--- config.mk ---
export PLATFORM = asap7
export DESIGN_NAME = gpio_input_conditioner
export DESIGN_NICKNAME = d
export VERILOG_FILES = /design/src/rtl/gpio_pkg.sv /design/src/rtl/gpio_debounce_bit.sv /design/src/rtl/gpio_input_conditioner.sv
export SDC_FILE = /design/constraint.sdc
export NUM_CORES = 1
export LEC_CHECK = 0
export BUFFER_PORTS_ARGS = -buffer_cell BUFx2_ASAP7_75t_R
export CELL_PAD_IN_SITES_DETAIL_PLACEMENT = 1
export CELL_PAD_IN_SITES_GLOBAL_PLACEMENT = 2
export CORE_UTILIZATION = 40
export CORNER = BC
export CTS_BUF_LIST = BUFx8_ASAP7_75t_R
export DETAILED_ROUTE_END_ITERATION = 16
export PLACE_DENSITY_LB_ADDON = 0.1
export SYNTH_ARGS = -nofsm -noshare
export SYNTH_HDL_FRONTEND = slang
export SYNTH_SLANG_ARGS = --single-unit
export TNS_END_PERCENT = 20
--- constraint.sdc ---
# times in ps, capacitances in fF
create_clock -name clk -period 680 [get_ports clk]
set_input_delay 34 -clock clk [delete_from_list [all_inputs] [get_ports clk]]
set_output_delay 34 -clock clk [all_outputs]
set_load 1 [all_outputs]
--- src/rtl/gpio_pkg.sv ---
// Shared GPIO types and helpers for the input-conditioning path.
// Vector width default and prescaler counter sizing.
package gpio_pkg;

    localparam int GPIO_SIZE_DEFAULT = 32;

    typedef logic [GPIO_SIZE_DEFAULT-1:0] gpio_vec_t;

    function automatic int tick_cnt_width(input int div);
        return $clog2(div);
    endfunction

endpackage

--- src/rtl/gpio_debounce_bit.sv ---
// One GPIO bit: two-flop synchroniser, optional tick-based debounce, level flop and raw edges.
// Pad-to-level is 3 edges in bypass; no backpressure, edges are single-cycle pulses.
module gpio_debounce_bit #(
    parameter int DEB_TICKS = 8
) (
    input  logic clk,
    input  logic rst,
    input  logic i_pin,
    input  logic i_tick,
    input  logic i_deb_en,
    output logic o_level,
    output logic o_rise,
    output logic o_fall
);

    localparam int             CW       = $clog2(DEB_TICKS + 1);
    localparam logic [CW-1:0]  CNT_LAST = CW'(DEB_TICKS - 1);

    logic          r_sync1;
    logic          r_sync2;
    logic          r_level;
    logic [CW-1:0] r_cnt;
    logic          w_level_next;
    logic [CW-1:0] w_cnt_next;

    // The level only flips after DEB_TICKS consecutive ticks of disagreement.
    always_comb begin
        w_level_next = r_level;
        w_cnt_next   = r_cnt;
        if (!i_deb_en) begin
            w_level_next = r_sync2;
            w_cnt_next   = '0;
        end else if (r_sync2 == r_level) begin
            w_cnt_next = '0;
        end else if (i_tick) begin
            if (r_cnt == CNT_LAST) begin
                w_level_next = r_sync2;
                w_cnt_next   = '0;
            end else begin
                w_cnt_next = r_cnt + CW'(1);
            end
        end
    end

    always_ff @(posedge clk or posedge rst) begin
        if (rst) begin
            r_sync1 <= 1'b0;
            r_sync2 <= 1'b0;
            r_level <= 1'b0;
            r_cnt   <= '0;
        end else begin
            r_sync1 <= i_pin;
            r_sync2 <= r_sync1;
            r_level <= w_level_next;
            r_cnt   <= w_cnt_next;
        end
    end

    assign o_level = r_level;
    assign o_rise  = ~r_level & w_level_next;
    assign o_fall  = r_level & ~w_level_next;

endmodule

--- src/rtl/gpio_input_conditioner.sv ---
// Conditions raw GPIO pads into levels, latches enabled edges as sticky pending bits, ORs them to irq_o.
// Pending sets in the same edge the level changes; no backpressure, clear is a write-1 pulse.
module gpio_input_conditioner
    import gpio_pkg::*;
#(
    parameter int SIZE      = GPIO_SIZE_DEFAULT,
    parameter int TICK_DIV  = 1000,
    parameter int DEB_TICKS = 8
) (
    input  logic            clk,
    input  logic            rst,
    input  logic [SIZE-1:0] pin_i,
    input  logic [SIZE-1:0] dir_i,
    input  logic            deb_en_i,
    input  logic [SIZE-1:0] rise_en_i,
    input  logic [SIZE-1:0] fall_en_i,
    input  logic [SIZE-1:0] clr_i,
    output logic [SIZE-1:0] level_o,
    output logic [SIZE-1:0] pending_o,
    output logic            irq_o
);

    // A divide of 1 still needs a one-bit counter that simply stays at zero.
    localparam int TW = (tick_cnt_width(TICK_DIV) < 1) ? 1 : tick_cnt_width(TICK_DIV);

    logic [TW-1:0]   r_presc;
    logic            w_tick;
    logic [SIZE-1:0] w_level;
    logic [SIZE-1:0] w_rise;
    logic [SIZE-1:0] w_fall;
    logic [SIZE-1:0] w_set;
    logic [SIZE-1:0] r_pending;

    assign w_tick = (r_presc == TW'(TICK_DIV - 1));

    always_ff @(posedge clk or posedge rst) begin
        if (rst) begin
            r_presc <= '0;
        end else if (w_tick) begin
            r_presc <= '0;
        end else begin
            r_presc <= r_presc + TW'(1);
        end
    end

    for (genvar g = 0; g < SIZE; g++) begin : g_bit
        gpio_debounce_bit #(
            .DEB_TICKS (DEB_TICKS)
        ) u_bit (
            .clk      (clk),
            .rst      (rst),
            .i_pin    (pin_i[g]),
            .i_tick   (w_tick),
            .i_deb_en (deb_en_i),
            .o_level  (w_level[g]),
            .o_rise   (w_rise[g]),
            .o_fall   (w_fall[g])
        );
    end

    assign w_set = ((w_rise & rise_en_i) | (w_fall & fall_en_i)) & ~dir_i;

    always_ff @(posedge clk or posedge rst) begin
        if (rst) begin
            r_pending <= '0;
        end else begin
            r_pending <= (r_pending & ~clr_i) | w_set;
        end
    end

    assign level_o   = w_level & ~dir_i;
    assign pending_o = r_pending;
    assign irq_o     = |r_pending;

endmodule

--- asap7_excerpts/config.mk ---
# From asap7/config.mk (excerpt)
# A value set with ?= is a default, which the design's own settings replace.
export DONT_USE_CELLS          = *x1p*_ASAP7* *xp*_ASAP7*
export DONT_USE_CELLS          += SDF* ICG*
export IO_PLACER_H             ?= M4
export IO_PLACER_V             ?= M5
export MIN_ROUTING_LAYER       ?= M2
export MIN_CLK_ROUTING_LAYER   ?= M4
export MAX_ROUTING_LAYER       ?= M7
--- asap7_excerpts/tech.lef ---
# From asap7/lef/asap7_tech_1x_201209.lef (excerpt)
LAYER M1
  TYPE ROUTING ;
  DIRECTION VERTICAL ;
  PITCH 0.036 ;
  WIDTH 0.018 ;
END M1
LAYER M2
  TYPE ROUTING ;
  DIRECTION HORIZONTAL ;
  WIDTH 0.018 ;
  PITCH 0.045 0.036 ;
END M2
LAYER M3
  TYPE ROUTING ;
  DIRECTION VERTICAL ;
  PITCH 0.036 ;
  WIDTH 0.018 ;
END M3
LAYER M4
  TYPE ROUTING ;
  DIRECTION HORIZONTAL ;
  PITCH 0.048 ;
  WIDTH 0.024 ;
END M4
LAYER M5
  TYPE ROUTING ;
  DIRECTION VERTICAL ;
  PITCH 0.048 ;
  WIDTH 0.024 ;
END M5
LAYER M6
  TYPE ROUTING ;
  DIRECTION HORIZONTAL ;
  PITCH 0.064 ;
  WIDTH 0.032 ;
END M6
LAYER M7
  TYPE ROUTING ;
  DIRECTION VERTICAL ;
  PITCH 0.064 ;
  WIDTH 0.032 ;
  TYPE ROUTING ;
  DIRECTION VERTICAL ;
END M7
# From asap7/lef/asap7sc7p5t_28_R_1x_220121a.lef (excerpt)
SITE asap7sc7p5t
  CLASS CORE ;
  SIZE 0.054 BY 0.270 ;
END asap7sc7p5t
--- asap7_excerpts/setRC.tcl ---
# From asap7/setRC.tcl (excerpt)
# Resistance in kohm and capacitance in fF, per um of wire. Final timing uses extracted values instead.
set_layer_rc -layer M2 -resistance 4.62311E-02 -capacitance 1.84542E-01
set_layer_rc -layer M3 -resistance 3.63251E-02 -capacitance 1.53955E-01
set_layer_rc -layer M4 -resistance 2.03083E-02 -capacitance 1.89434E-01
set_layer_rc -layer M5 -resistance 1.93005E-02 -capacitance 1.71593E-01
set_layer_rc -layer M6 -resistance 1.18619E-02 -capacitance 1.76146E-01
set_layer_rc -layer M7 -resistance 1.25311E-02 -capacitance 1.47030E-01
set_wire_rc -signal -resistance 3.23151E-02 -capacitance 1.73323E-01
set_wire_rc -clock -resistance 5.13971E-02 -capacitance 1.44549E-01
--- asap7_excerpts/cells.lib ---
/* Excerpt of the cell library that the flow read, with its values unchanged. It holds, for a
   selection of cell families, the type with the most total area after synthesis (run 1). It also
   covers part of the worst setup path after synthesis (run 1). Some of that path's arcs have their
   delay table, in full. Further tables are examples, with their first few index points only. Units
   and nominal conditions, the same in each file, are given once. Other cells, attributes and tables
   are omitted. */
/* asap7/lib/NLDM/asap7sc7p5t_INVBUF_RVT_FF_nldm_220122.lib.gz */
library (asap7sc7p5t_INVBUF_RVT_FF_nldm_211120) {
  delay_model : table_lookup;
  capacitive_load_unit (1,ff);
  leakage_power_unit : "1pW";
  time_unit : "1ps";
  voltage_unit : "1V";
  input_threshold_pct_fall : 50;
  input_threshold_pct_rise : 50;
  nom_temperature : 0;
  nom_voltage : 0.77;
  output_threshold_pct_fall : 50;
  output_threshold_pct_rise : 50;
  slew_lower_threshold_pct_fall : 10;
  slew_lower_threshold_pct_rise : 10;
  slew_upper_threshold_pct_fall : 90;
  slew_upper_threshold_pct_rise : 90;
  operating_conditions (PVT_0P77V_0C) {
    process : 1;
    temperature : 0;
    voltage : 0.77;
  }
  lu_table_template (delay_template_7x7_x1) {
    variable_1 : input_net_transition;
    variable_2 : total_output_net_capacitance;
  }
  cell (BUFx3_ASAP7_75t_R) {
    area : 0.08748;
    pin (Y) {
      direction : output;
      function : "A";
      max_capacitance : 92.16;
      timing () {
        related_pin : "A";
        timing_sense : positive_unate;
        timing_type : combinational;
        cell_fall (delay_template_7x7_x1) {
          index_1 ("5, 10, 20, 40, 80, 160, 320");
          index_2 ("1.44, 2.88, 5.76, 11.52, 23.04, 46.08, 92.16");
          values ( \
            "12.1753, 13.7857, 16.5021, 21.2998, 30.376, 48.2728, 83.9723", \
            "13.7892, 15.4008, 18.1104, 22.91, 31.9999, 49.9048, 85.5989", \
            "16.8735, 18.4813, 21.196, 26.0084, 35.091, 52.977, 88.6855", \
            "21.4569, 23.1935, 26.0286, 30.9357, 40.0614, 57.9568, 93.6266", \
            "27.9178, 29.7985, 32.795, 37.8172, 47.0131, 64.9496, 100.498", \
            "36.7644, 38.8452, 42.1467, 47.4446, 56.6964, 74.5096, 110.114", \
            "49.6091, 51.953, 55.6697, 61.3955, 71.0156, 88.8578, 124.479" \
          );
        }
      }
    }
    pin (A) {
      direction : input;
      capacitance : 0.693513;
      rise_capacitance : 0.693366;
      fall_capacitance : 0.693513;
    }
  }
  cell (INVx1_ASAP7_75t_R) {
    area : 0.04374;
    leakage_power () {
      value : 32.6162;
    }
    pin (Y) {
      direction : output;
      function : "!A";
      max_capacitance : 46.08;
    }
    pin (A) {
      direction : input;
      capacitance : 0.683716;
      rise_capacitance : 0.683678;
      fall_capacitance : 0.683716;
    }
  }
}
/* asap7/lib/NLDM/asap7sc7p5t_SIMPLE_RVT_FF_nldm_211120.lib.gz */
library (asap7sc7p5t_SIMPLE_RVT_FF_nldm_250407) {
  lu_table_template (delay_template_7x7) {
    variable_1 : input_net_transition;
    variable_2 : total_output_net_capacitance;
  }
  power_lut_template (power_template_7x7) {
    variable_1 : input_transition_time;
    variable_2 : total_output_net_capacitance;
  }
  cell (AND3x1_ASAP7_75t_R) {
    area : 0.08748;
    cell_leakage_power : 64.4823;
    leakage_power () {
      value : 64.4823;
    }
    pin (Y) {
      direction : output;
      function : "(A * B * C)";
      max_capacitance : 46.08;
      internal_power () {
        related_pin : "C";
        rise_power (power_template_7x7) {
          index_1 ("5, 10");
          index_2 ("0.72, 1.44, 2.88");
          values ( \
            "0.362125, 0.371959, 0.383826", \
            "0.351447, 0.361175, 0.373079" \
          );
        }
      }
    }
    pin (A) {
      direction : input;
      capacitance : 0.653322;
      rise_capacitance : 0.652422;
      fall_capacitance : 0.653322;
    }
    pin (B) {
      direction : input;
      capacitance : 0.612447;
      rise_capacitance : 0.612447;
      fall_capacitance : 0.601276;
    }
    pin (C) {
      direction : input;
      capacitance : 0.645417;
      rise_capacitance : 0.645417;
      fall_capacitance : 0.633478;
    }
  }
  cell (OR5x1_ASAP7_75t_R) {
    area : 0.11664;
    cell_leakage_power : 60.5018;
    leakage_power () {
      value : 60.5018;
    }
    pin (Y) {
      direction : output;
      function : "(A) + (B) + (C) + (D) + (E)";
      max_capacitance : 46.08;
      timing () {
        related_pin : "E";
        timing_sense : positive_unate;
        timing_type : combinational;
        cell_fall (delay_template_7x7) {
          index_1 ("5, 10, 20, 40, 80, 160, 320");
          index_2 ("0.72, 1.44, 2.88, 5.76, 11.52, 23.04, 46.08");
          values ( \
            "31.5083, 34.6834, 39.835, 48.3359, 63.0679, 90.3514, 143.77", \
            "32.3439, 35.5111, 40.6736, 49.1681, 63.9006, 91.1815, 144.6", \
            "33.7983, 36.968, 42.1233, 50.6051, 65.3382, 92.6386, 146.06", \
            "36.176, 39.3605, 44.5211, 53.0345, 67.7755, 95.0875, 148.482", \
            "39.1863, 42.4702, 47.7857, 56.4203, 71.3412, 98.781, 152.188", \
            "43.464, 46.8916, 52.3713, 61.2829, 76.4368, 104.05, 157.606", \
            "50.9656, 54.6716, 60.5459, 69.905, 85.5438, 113.487, 167.243" \
          );
        }
      }
    }
    pin (A) {
      direction : input;
      capacitance : 0.56734;
      rise_capacitance : 0.56734;
      fall_capacitance : 0.565436;
    }
    pin (B) {
      direction : input;
      capacitance : 0.522478;
      rise_capacitance : 0.511084;
      fall_capacitance : 0.522478;
    }
    pin (C) {
      direction : input;
      capacitance : 0.520474;
      rise_capacitance : 0.508527;
      fall_capacitance : 0.520474;
    }
    pin (D) {
      direction : input;
      capacitance : 0.52088;
      rise_capacitance : 0.508005;
      fall_capacitance : 0.52088;
    }
    pin (E) {
      direction : input;
      capacitance : 0.561649;
      rise_capacitance : 0.547954;
      fall_capacitance : 0.561649;
    }
  }
}
/* asap7/lib/NLDM/asap7sc7p5t_SEQ_RVT_FF_nldm_220123.lib */
library (asap7sc7p5t_SEQ_RVT_FF_nldm_220123) {
  lu_table_template (delay_template_7x7) {
    variable_1 : input_net_transition;
    variable_2 : total_output_net_capacitance;
  }
  power_lut_template (passive_power_template_7x1) {
    variable_1 : input_transition_time;
  }
  cell (DFFASRHQNx1_ASAP7_75t_R) {
    area : 0.37908;
    leakage_power () {
      value : 190.671;
    }
    pin (QN) {
      direction : output;
      function : "IQN";
      max_capacitance : 46.08;
      timing () {
        related_pin : "CLK";
        timing_sense : non_unate;
        timing_type : rising_edge;
        cell_fall (delay_template_7x7) {
          index_1 ("5, 10, 20, 40, 80, 160, 320");
          index_2 ("0.72, 1.44, 2.88, 5.76, 11.52, 23.04, 46.08");
          values ( \
            "36.5224, 40.4407, 46.7566, 56.3899, 71.9257, 99.6584, 153.253", \
            "38.0546, 41.9779, 48.2945, 57.9249, 73.4601, 101.169, 154.744", \
            "40.8568, 44.7739, 51.0991, 60.73, 76.2625, 103.966, 157.508", \
            "45.0069, 48.9207, 55.2367, 64.8754, 80.4174, 108.155, 161.747", \
            "50.5199, 54.4289, 60.7485, 70.3828, 85.9414, 113.695, 167.257", \
            "57.7569, 61.6462, 67.9493, 77.5765, 93.1119, 120.851, 174.49", \
            "66.8251, 70.6945, 76.9778, 86.5942, 102.135, 129.85, 183.41" \
          );
        }
      }
    }
    pin (CLK) {
      direction : input;
      capacitance : 0.503152;
      rise_capacitance : 0.503152;
      fall_capacitance : 0.502958;
      internal_power () {
        when : "(!D * !RESETN * !SETN * !QN)";
        rise_power (passive_power_template_7x1) {
          index_1 ("5, 10");
          values ( \
            "0.3345, 0.32966" \
          );
        }
      }
    }
    pin (D) {
      direction : input;
      capacitance : 0.623429;
      rise_capacitance : 0.623429;
      fall_capacitance : 0.620511;
    }
    pin (RESETN) {
      direction : input;
      capacitance : 0.802909;
      rise_capacitance : 0.802909;
      fall_capacitance : 0.800303;
    }
    pin (SETN) {
      direction : input;
      capacitance : 1.16446;
      rise_capacitance : 1.16211;
      fall_capacitance : 1.16446;
    }
    ff (IQN,IQNN) {
      clear : "!SETN";
      clocked_on : "CLK";
      next_state : "!D";
      preset : "!RESETN";
    }
  }
}
Use of the excerpt's cells after synthesis (run 1)
{ "synth_cell_usage": {"columns": ["cell_type", "n", "total_area_um2"], "rows": [
  ["DFFASRHQNx1", 266, 100.835],
  ["AND3x1", 191, 16.709],
  ["INVx1", 309, 13.516],
  ["OR5x1", 64, 7.465],
  ["BUFx3", 15, 1.312],
  ["other types (28)", 544, 59.443],
  ["all cells", 1389, 199.279]
]} }

Worst setup path after synthesis (run 1), arc by arc
No wires, ideal clock.
{ "synth_path_start": {"path_type": "flip-flop to flip-flop", "launch_clk_at_ps": 0.0} }
{ "synth_path_arcs": {"columns": ["cell_type", "pins", "edge_in_out", "input_slew_ps", "output_load_fF", "arc_delay_ps"], "rows": [
  ["DFFASRHQNx1", "CLK -> QN", "rise -> fall", 0.0, 4.32, 50.0],
  ["OR3x1", "A -> Y", "fall -> fall", 33.6, 1.32, 27.3],
  ["BUFx3", "A -> Y", "fall -> fall", 12.1, 5.90, 18.9],
  ["BUFx2", "A -> Y", "fall -> fall", 13.0, 5.62, 21.8],
  ["OR5x1", "E -> Y", "fall -> fall", 17.0, 1.65, 37.3],
  ["OA211x2", "A2 -> Y", "fall -> fall", 16.7, 1.24, 25.2],
  ["AOI21x1", "B -> Y", "fall -> rise", 10.8, 0.62, 9.0]
]} }
{ "synth_capture": {"arrival_ps": 189.4, "required_ps": 664.9, "slack_ps": 475.4} }

==> summary.md, run 1 <==
| Metric | Value |
|---|---|
| Status | complete, no violations |
| Post-synthesis adder-cell area fraction | 0% |
| Slowest stage cell, crit path | OR3x1 |
| Gr ovfl total | 0 |
| Worst Path Class, Setup | flip-flop to flip-flop |
| Vias in the first global route | 15200 |
| Worst Setup Start Kind | flip-flop |
| Multi-input gate area in the final layout | around 79 um^2 |
| Iteration-0 DRC Markers | 312 |
| Leak | ~120 nW |
| Wire length of the first global-routing pass | 7760 um |
| Antenna-violating nets left | 0 |
| Avg Inst Size Synth | 0.143 um^2 |
| Clk slew on worst S/H paths | 12 ps |
| Post_cts resized | 0 |
| Row cnt | 82 |
| Worst r2r path cells | 5 |
| WL final | 4940 um |
| PortBufs | 227 |
| CP max FO | 95 |
| Maximum vdd drop | 0.00175 V |
| CTS tree | built |
| Hold buffers post-CTS | 254 |
| Final Slew Violations | 0 |
| Hold depth | 4 |
| Share of layout cells above drive strength 1 | around a third |
| WHS | approximately 4.3 ps |
| Setup violators final | 0 |
| CTS sink cnt | ~270 |
| Sequential Area | 101 um^2 |
| Final design utilization | approximately 50% |
| Compound-Gate Fraction of Synth Area | 15.3% |
| # diodes | 0 |
| Largest family of logic cells by synthesized area | simple AND/OR/NAND/NOR gates |
| Die area | 591 um^2 |
| Synth top area share | 50.6% |
| Total number of vias | approximately 16000 |
| I/O Pins | 228 |
| Period utilization | 58.6% |
| Worst path cell trace | OR3x1 -> OR4x2 -> BUFx6f -> OR5x1 -> AND3x1 |
| Final hold vios | 0 |
| # Post-CTS Setup Buffers | 0 |
| Filler cell count | between 3000 and 4000 |
| Mapped Area | 199 um^2 |
| Relative slew slack | 13.7% |
| Critical Path End Type | flip-flop |
| Pwr Density | 4230 mW/mm^2 |
| Global routing's busiest layer | M2 |
| RSZ-0062 raised after global routing | false |
| Sequential area share after synthesis | 50.6% |
| Syn Inst Count | 1389 |
| Die H | 24.3 um |
| Total negative slack | 0 ps |
| Post-Route Skew | 5.50 ps |
| Cts bufs inserted | 31 |
| Top cells by area, synth | DFFASRHQNx1, AND3x1, INVx1, OR5x1, OAI21x1 |
| Avg WL per Cell | 2.15 um |
| Root Driver | BUFx8 |
| H-Tree Depth | 1 |
| Pre-CTS WS | approximately 300 ps |
| Synthesized flop and latch total | roughly 270 |
| Final HPWL DP | 3140 um |
| Simple-Gate Fraction of Synth Area | 21.7% |
| M3 GRT Util | a little over a fifth |
| Min Tclk post-route | 398 ps |
| Layout Nets | 2276 |
| Clk buf depth | 3 |
| M2 usage | between 20% and 30% |
| Core region area | 493 um^2 |
| Worst-Skew Late Latency | 67 ps |
| Area Growth Syn to Fin | 26.9% |
| Drt drc | 0 |
| Highest Clock Rate | ~2500 MHz |
| Distinct cells, synth | 33 |
| Worst Hold Class | input pin to flip-flop |
| Drt pass-1 iters | 4 |
| Total GRT Usage | approximately 10% |
| Synth warnings | 1 |
| XOR/XNOR share of the synthesized area | 2.74% |
| CP arrival | 458 ps |
| Die width | about 24 um |
| CP peak stage delay | about 110 ps |
| Initial Utilization | 40.5% |
| Largest net degree at the start of global routing | 101 |
| CP required | 740 ps |
| Tightest Pin Transition | 276 ps |
| Final Worst Setup Slack | between 200 and 300 ps |
| Gpl congestion | 0.553 |
| M4 usage | 2.28% |
| Cell taking the most area after synthesis | DFFASRHQNx1 |
| Max-Cap Viols | 0 |
| Via-to-Cell Ratio | 6.84 |
report_power, final:
group	internal [mW]	switching, mW
Combinational	0.107	0.0886
Clock	0.237	0.209
Sequential	0.406	0.0226
Total	0.749	0.321
synth_stat cells:
master	instances
OA211x2	36
OA21x2	36
OR5x1	64
BUFx2	39
AO32x1	31
OA31x2	1
OR2x2	34
AND4x1	7
INVx1	309
AND2x2	32
OR3x2	1
AOI21x1	32
NOR3x1	1
NOR2x1	48
BUFx5	3
BUFx3	15
NAND2x1	6
OR4x1	18
XNOR2x2	1
BUFx12f	2
OR3x1	51
DFFASRHQNx1	266
AND3x1	191
AO22x1	1
AND5x1	9
AND3x2	2
XOR2x2	33
OAI21x1	51
BUFx4f	2
AO21x1	39
BUFx6f	3
TIEHIx1	1
AO31x2	24
kinds of logic (layout without fill, tap and decap cells):
| group | Yosys count | after routing |
|---|---|---|
| compound gates | 251 | 251 |
| xor+xnor | 34 | 34 |
| flops | 266 | 266 |
| other cells | 1 | 266 |
| buf+inv | 373 | 847 |
| simple gates | 464 | 464 |
layer usage:
metal / vias to the layer above / share of wire (%) / wire (um)
M1: 5878 / - / -
M2: 8909 / 40 / 1970
M3: 757 / 49 / 2440
M4: 141 / 7.8 / 385
M5: 0 / 2.8 / 140
M6: 0 / 0 / 0
M7: - / 0 / 0
final timing paths:
path	startpoint	endpoint	slack, ps
min in group asynchronous	rst	g_bit[11].u_bit.r_sync1	11
worst min register to register	g_bit[9].u_bit.r_sync1	g_bit[9].u_bit.r_sync2	29
worst max register to register	r_presc[0]	g_bit[2].u_bit.r_cnt[3]	282
max in group asynchronous	rst	r_presc[9]	516
worst max-delay path	r_presc[0]	g_bit[2].u_bit.r_cnt[3]	282
worst min-delay path	pin_i[22]	g_bit[22].u_bit.r_sync1	4
per-stage QoR:
stage | cells | cell area, um^2 | total power [mW]
floorplan | 1654 | 211 | 0.548
global placement | 1989 | 227 | 0.595
detailed placement | 1989 | 227 | 0.597
CTS | 2291 | 253 | 1.08
global route | 2292 | 253 | 1.11
finish | 2292 | 253 | 1.07
final cells by class:
class                           count  area share [%]
Sequential cell                   266            39.9
Multi-Input combinational cell    749            31.3
Timing Repair Buffer              490            14.2
Inverter                          309            5.36
Tie cell                          266            4.60
Clock buffer                       35            2.42
Tap cell                          164            1.89
Clock inverter                     13           0.265
critical path: cells and delay by family, from the launching register on:
family,cells,cell delay [ps]
buffers and inverters,1,39
AND/OR/NAND/NOR,4,243
flip-flops,1,55
layout by cell type (no fill, tap or decap), types with 2 or more instances in the layout:
| master | count |
|---|---|
| DFFASRHQNx1 | 266 |
| INVx3 | 2 |
| OA211x2 | 36 |
| AO31x2 | 24 |
| INVx1 | 318 |
| AND5x1 | 9 |
| AO32x1 | 31 |
| OR5x1 | 63 |
| OA21x2 | 36 |
| AND4x1 | 6 |
| BUFx3 | 5 |
| OAI21x1 | 51 |
| NAND2x1 | 6 |
| AO21x1 | 39 |
| OR2x2 | 34 |
| OR4x1 | 17 |
| BUFx8 | 35 |
| AND2x2 | 32 |
| XOR2x2 | 33 |
| TIEHIx1 | 266 |
| AND3x1 | 190 |
| BUFx2 | 482 |
| AND3x2 | 3 |
| BUFx6f | 3 |
| OR3x1 | 51 |
| AOI21x1 | 32 |
| NOR2x1 | 48 |
registers in the layout, summed over array words and instances, names as in the netlist:
name / flops
g_bit.u_bit.r_cnt: 128
r_presc: 10
pending_o: 32
g_bit.u_bit.r_sync1: 32
g_bit.u_bit.r_sync2: 32
g_bit.u_bit.o_level: 32
Note: power is estimated with default switching activity, not from simulation.
==> run 2, diff against run 1 <==
- clock period: 680 -> 370 ps (I/O delays scaled with it)
==> run 2 against run 1 <==
  * Final area rose by 4.1%
  * Final cell count up 5.2%
  * Critical path depth increased by 2
  * Total power grew 100%
  * Clock skew is 1.5 ps lower
  * Largest cell class unchanged
  * Largest power group unchanged
==> summary.md, run 2 (synthesis results as in run 1) <==
| Metric | Value |
|---|---|
| Final HPWL DP | 3270 um |
| Placed Area | 229 um^2 |
| Crit path buffers/inverters | 4 |
| CP max FO | 24 |
| Share of layout cells above drive strength 1 | 38.0% |
| Min Tclk post-route | 302 ps |
| Worst Setup Start Kind | flip-flop |
| Final design utilization | 53.4% |
| Avg WL per Cell | roughly 2.1 um |
| Filler cell count | roughly 3600 |
| # diodes | 0 |
| Top reg by flops | g_bit.u_bit.r_cnt |
| Wire length of the first global-routing pass | 8030 um |
| Period utilization | 81.6% |
| Row cnt | 82 |
| H-Tree Depth | 2 |
| PortBufs | 227 |
| Die width | 24.3 um |
| Finished Cell Area | 263 um^2 |
| Worst path cell trace | INVx1 -> BUFx3 -> OR5x2 -> BUFx3 -> OAI21x1 -> AO32x1 -> BUFx2 |
| Die H | around 24 um |
| Status | complete, no violations |
| Cts bufs inserted | 34 |
| Final hold vios | 0 |
| Via-to-Cell Ratio | between 6 and 7 |
| Tightest Pin Transition | 142 ps |
| Post-Route Skew | 3.99 ps |
| Family with the most delay on the worst path | buffers and inverters |
| Core region area | 493 um^2 |
| Clk slew on worst S/H paths | 11 ps |
| Iteration-0 DRC Markers | 311 |
| Worst Path Class, Setup | flip-flop to flip-flop |
| Worst Hold Class | input pin to async pin |
| WL final | 5100 um |
| Slowest stage cell, crit path | OR5x2 |
| Total negative slack | 0 ps |
| I/O Pins | 228 |
| Largest register FFs | roughly 130 |
| CP required | 418 ps |
| CTS tree | built |
| Pre-CTS WS | around 90 ps |
| Die area | 591 um^2 |
| Largest net degree at the start of global routing | 67 |
| Max-Cap Viols | 0 |
| Initial Utilization | roughly two fifths |
| Most frequent cells in the layout | BUFx2, INVx1, DFFASRHQNx1, TIEHIx1, AND3x1 |
| Layout Nets | 2386 |
| Leak | 124 nW |
| Pwr Density | 8160 mW/mm^2 |
| Setup violators final | 0 |
| CP startpoint | r_presc[3] |
| Vias in the first global route | 15700 |
| Most common cell after layout, fill and taps aside | BUFx2 |
| Area Growth Syn to Fin | 32.1% |
| WHS | 2.35 ps |
| CP peak stage delay | 76 ps |
| Drt pass-1 iters | 4 |
| CP arrival | 350 ps |
| RR Startpoint | r_presc[3] |
| Critical path's most frequent cell | BUFx3 |
| Worst-Skew Late Latency | roughly 63 ps |
| Antenna-violating nets left | 0 |
| Maximum vdd drop | 0.00320 V |
| Critical Path End Type | flip-flop |
| RSZ-0062 raised after global routing | false |
| Final Slew Violations | 0 |
| CTS sink cnt | 266 |
| Relative slew slack | 55.6% |
| Total number of vias | 16100 |
| Final Worst Setup Slack | 68.0 ps |
| Gpl congestion | 0.544 |
| Highest Clock Rate | 3310 MHz |
| Total GRT Usage | about a tenth |
| Gr ovfl total | 0 |
| Drt drc | 0 |
| Root Driver | BUFx8 |
| Clk buf depth | 3 |
==> run 2: cell count changes in the layout (fill, tap and decap cells not counted), sizes merged <==
cell  change
INV       +1
BUF     +118
==> run 2: layer usage <==
metal | vias to the layer above | GRT usage, % | share of wire (%) | routed length, um
M1 | 6107 | - | - | -
M2 | 9121 | 23.7 | 39 | 1990
M3 | 687 | 22.0 | 50 | 2550
M4 | 155 | 3.18 | 8.1 | 411
M5 | 0 | 1.99 | 2.9 | 150
M6 | 0 | 0 | 0 | 0
M7 | - | 0 | 0 | 0
==> run 2: cell type report <==
cell class              count  area (um^2)  share of cell area (%)
clock inverters            14        0.729                   0.277
clock buffers              46         8.05                    3.06
multi-input cells         749         79.2                    30.1
tie cells                 266         11.6                    4.42
well taps                 164         4.78                    1.82
repair buffers            597         44.4                    16.9
inverters                 309         13.6                    5.16
flip-flops and latches    266          101                    38.3
==> run 2: path summary, 6_finish.rpt <==
| path | end | slack, ps | depth (start not counted) |
|---|---|---|---|
| worst max-delay path | pending_o[16] | 68 | 7 |
| worst min-delay path | pending_o[23] | 2 | 5 |
| worst max register to register | pending_o[16] | 68 | 7 |
| worst min register to register | g_bit[31].u_bit.r_sync2 | 29 | 1 |
| max in group asynchronous | g_bit[17].u_bit.r_sync1 | 283 | 6 |
| min in group clk | g_bit[20].u_bit.r_sync1 | 3 | 5 |
==> run 2: where the power goes <==
| group | internal (mW) | leakage, nW | switching [mW] | total (mW) |
|---|---|---|---|---|
| registers | 0.745 | 28.7 | 0.0415 | 0.787 |
| logic | 0.211 | 87.6 | 0.171 | 0.381 |
| clock network | 0.569 | 7.36 | 0.411 | 0.980 |
==> run 2: timing repair <==
| action | CTS | global route |
|---|---|---|
| setup buffers | 0 | 0 |
| resized for setup | 0 | 0 |
| endpoints found under the hold margin | 117 | 0 |
| hold buffers | 352 | 0 |
==> run 2: stage by stage <==
step                total power, mW  instances
global placement               1.09       1999
CTS                            2.16       2411
finish                         2.15       2411
detailed placement             1.10       1999
floorplan                      1.00       1654
global route                   2.22       2411
==> run 2: worst reg2reg max path: stages, from the launching register on <==
cell and delay, ps:
DFFASRHQNx1 57, INVx1 10, BUFx3 26, OR5x2 77, BUFx3 43, OAI21x1 41, AO32x1 21, BUFx2 13
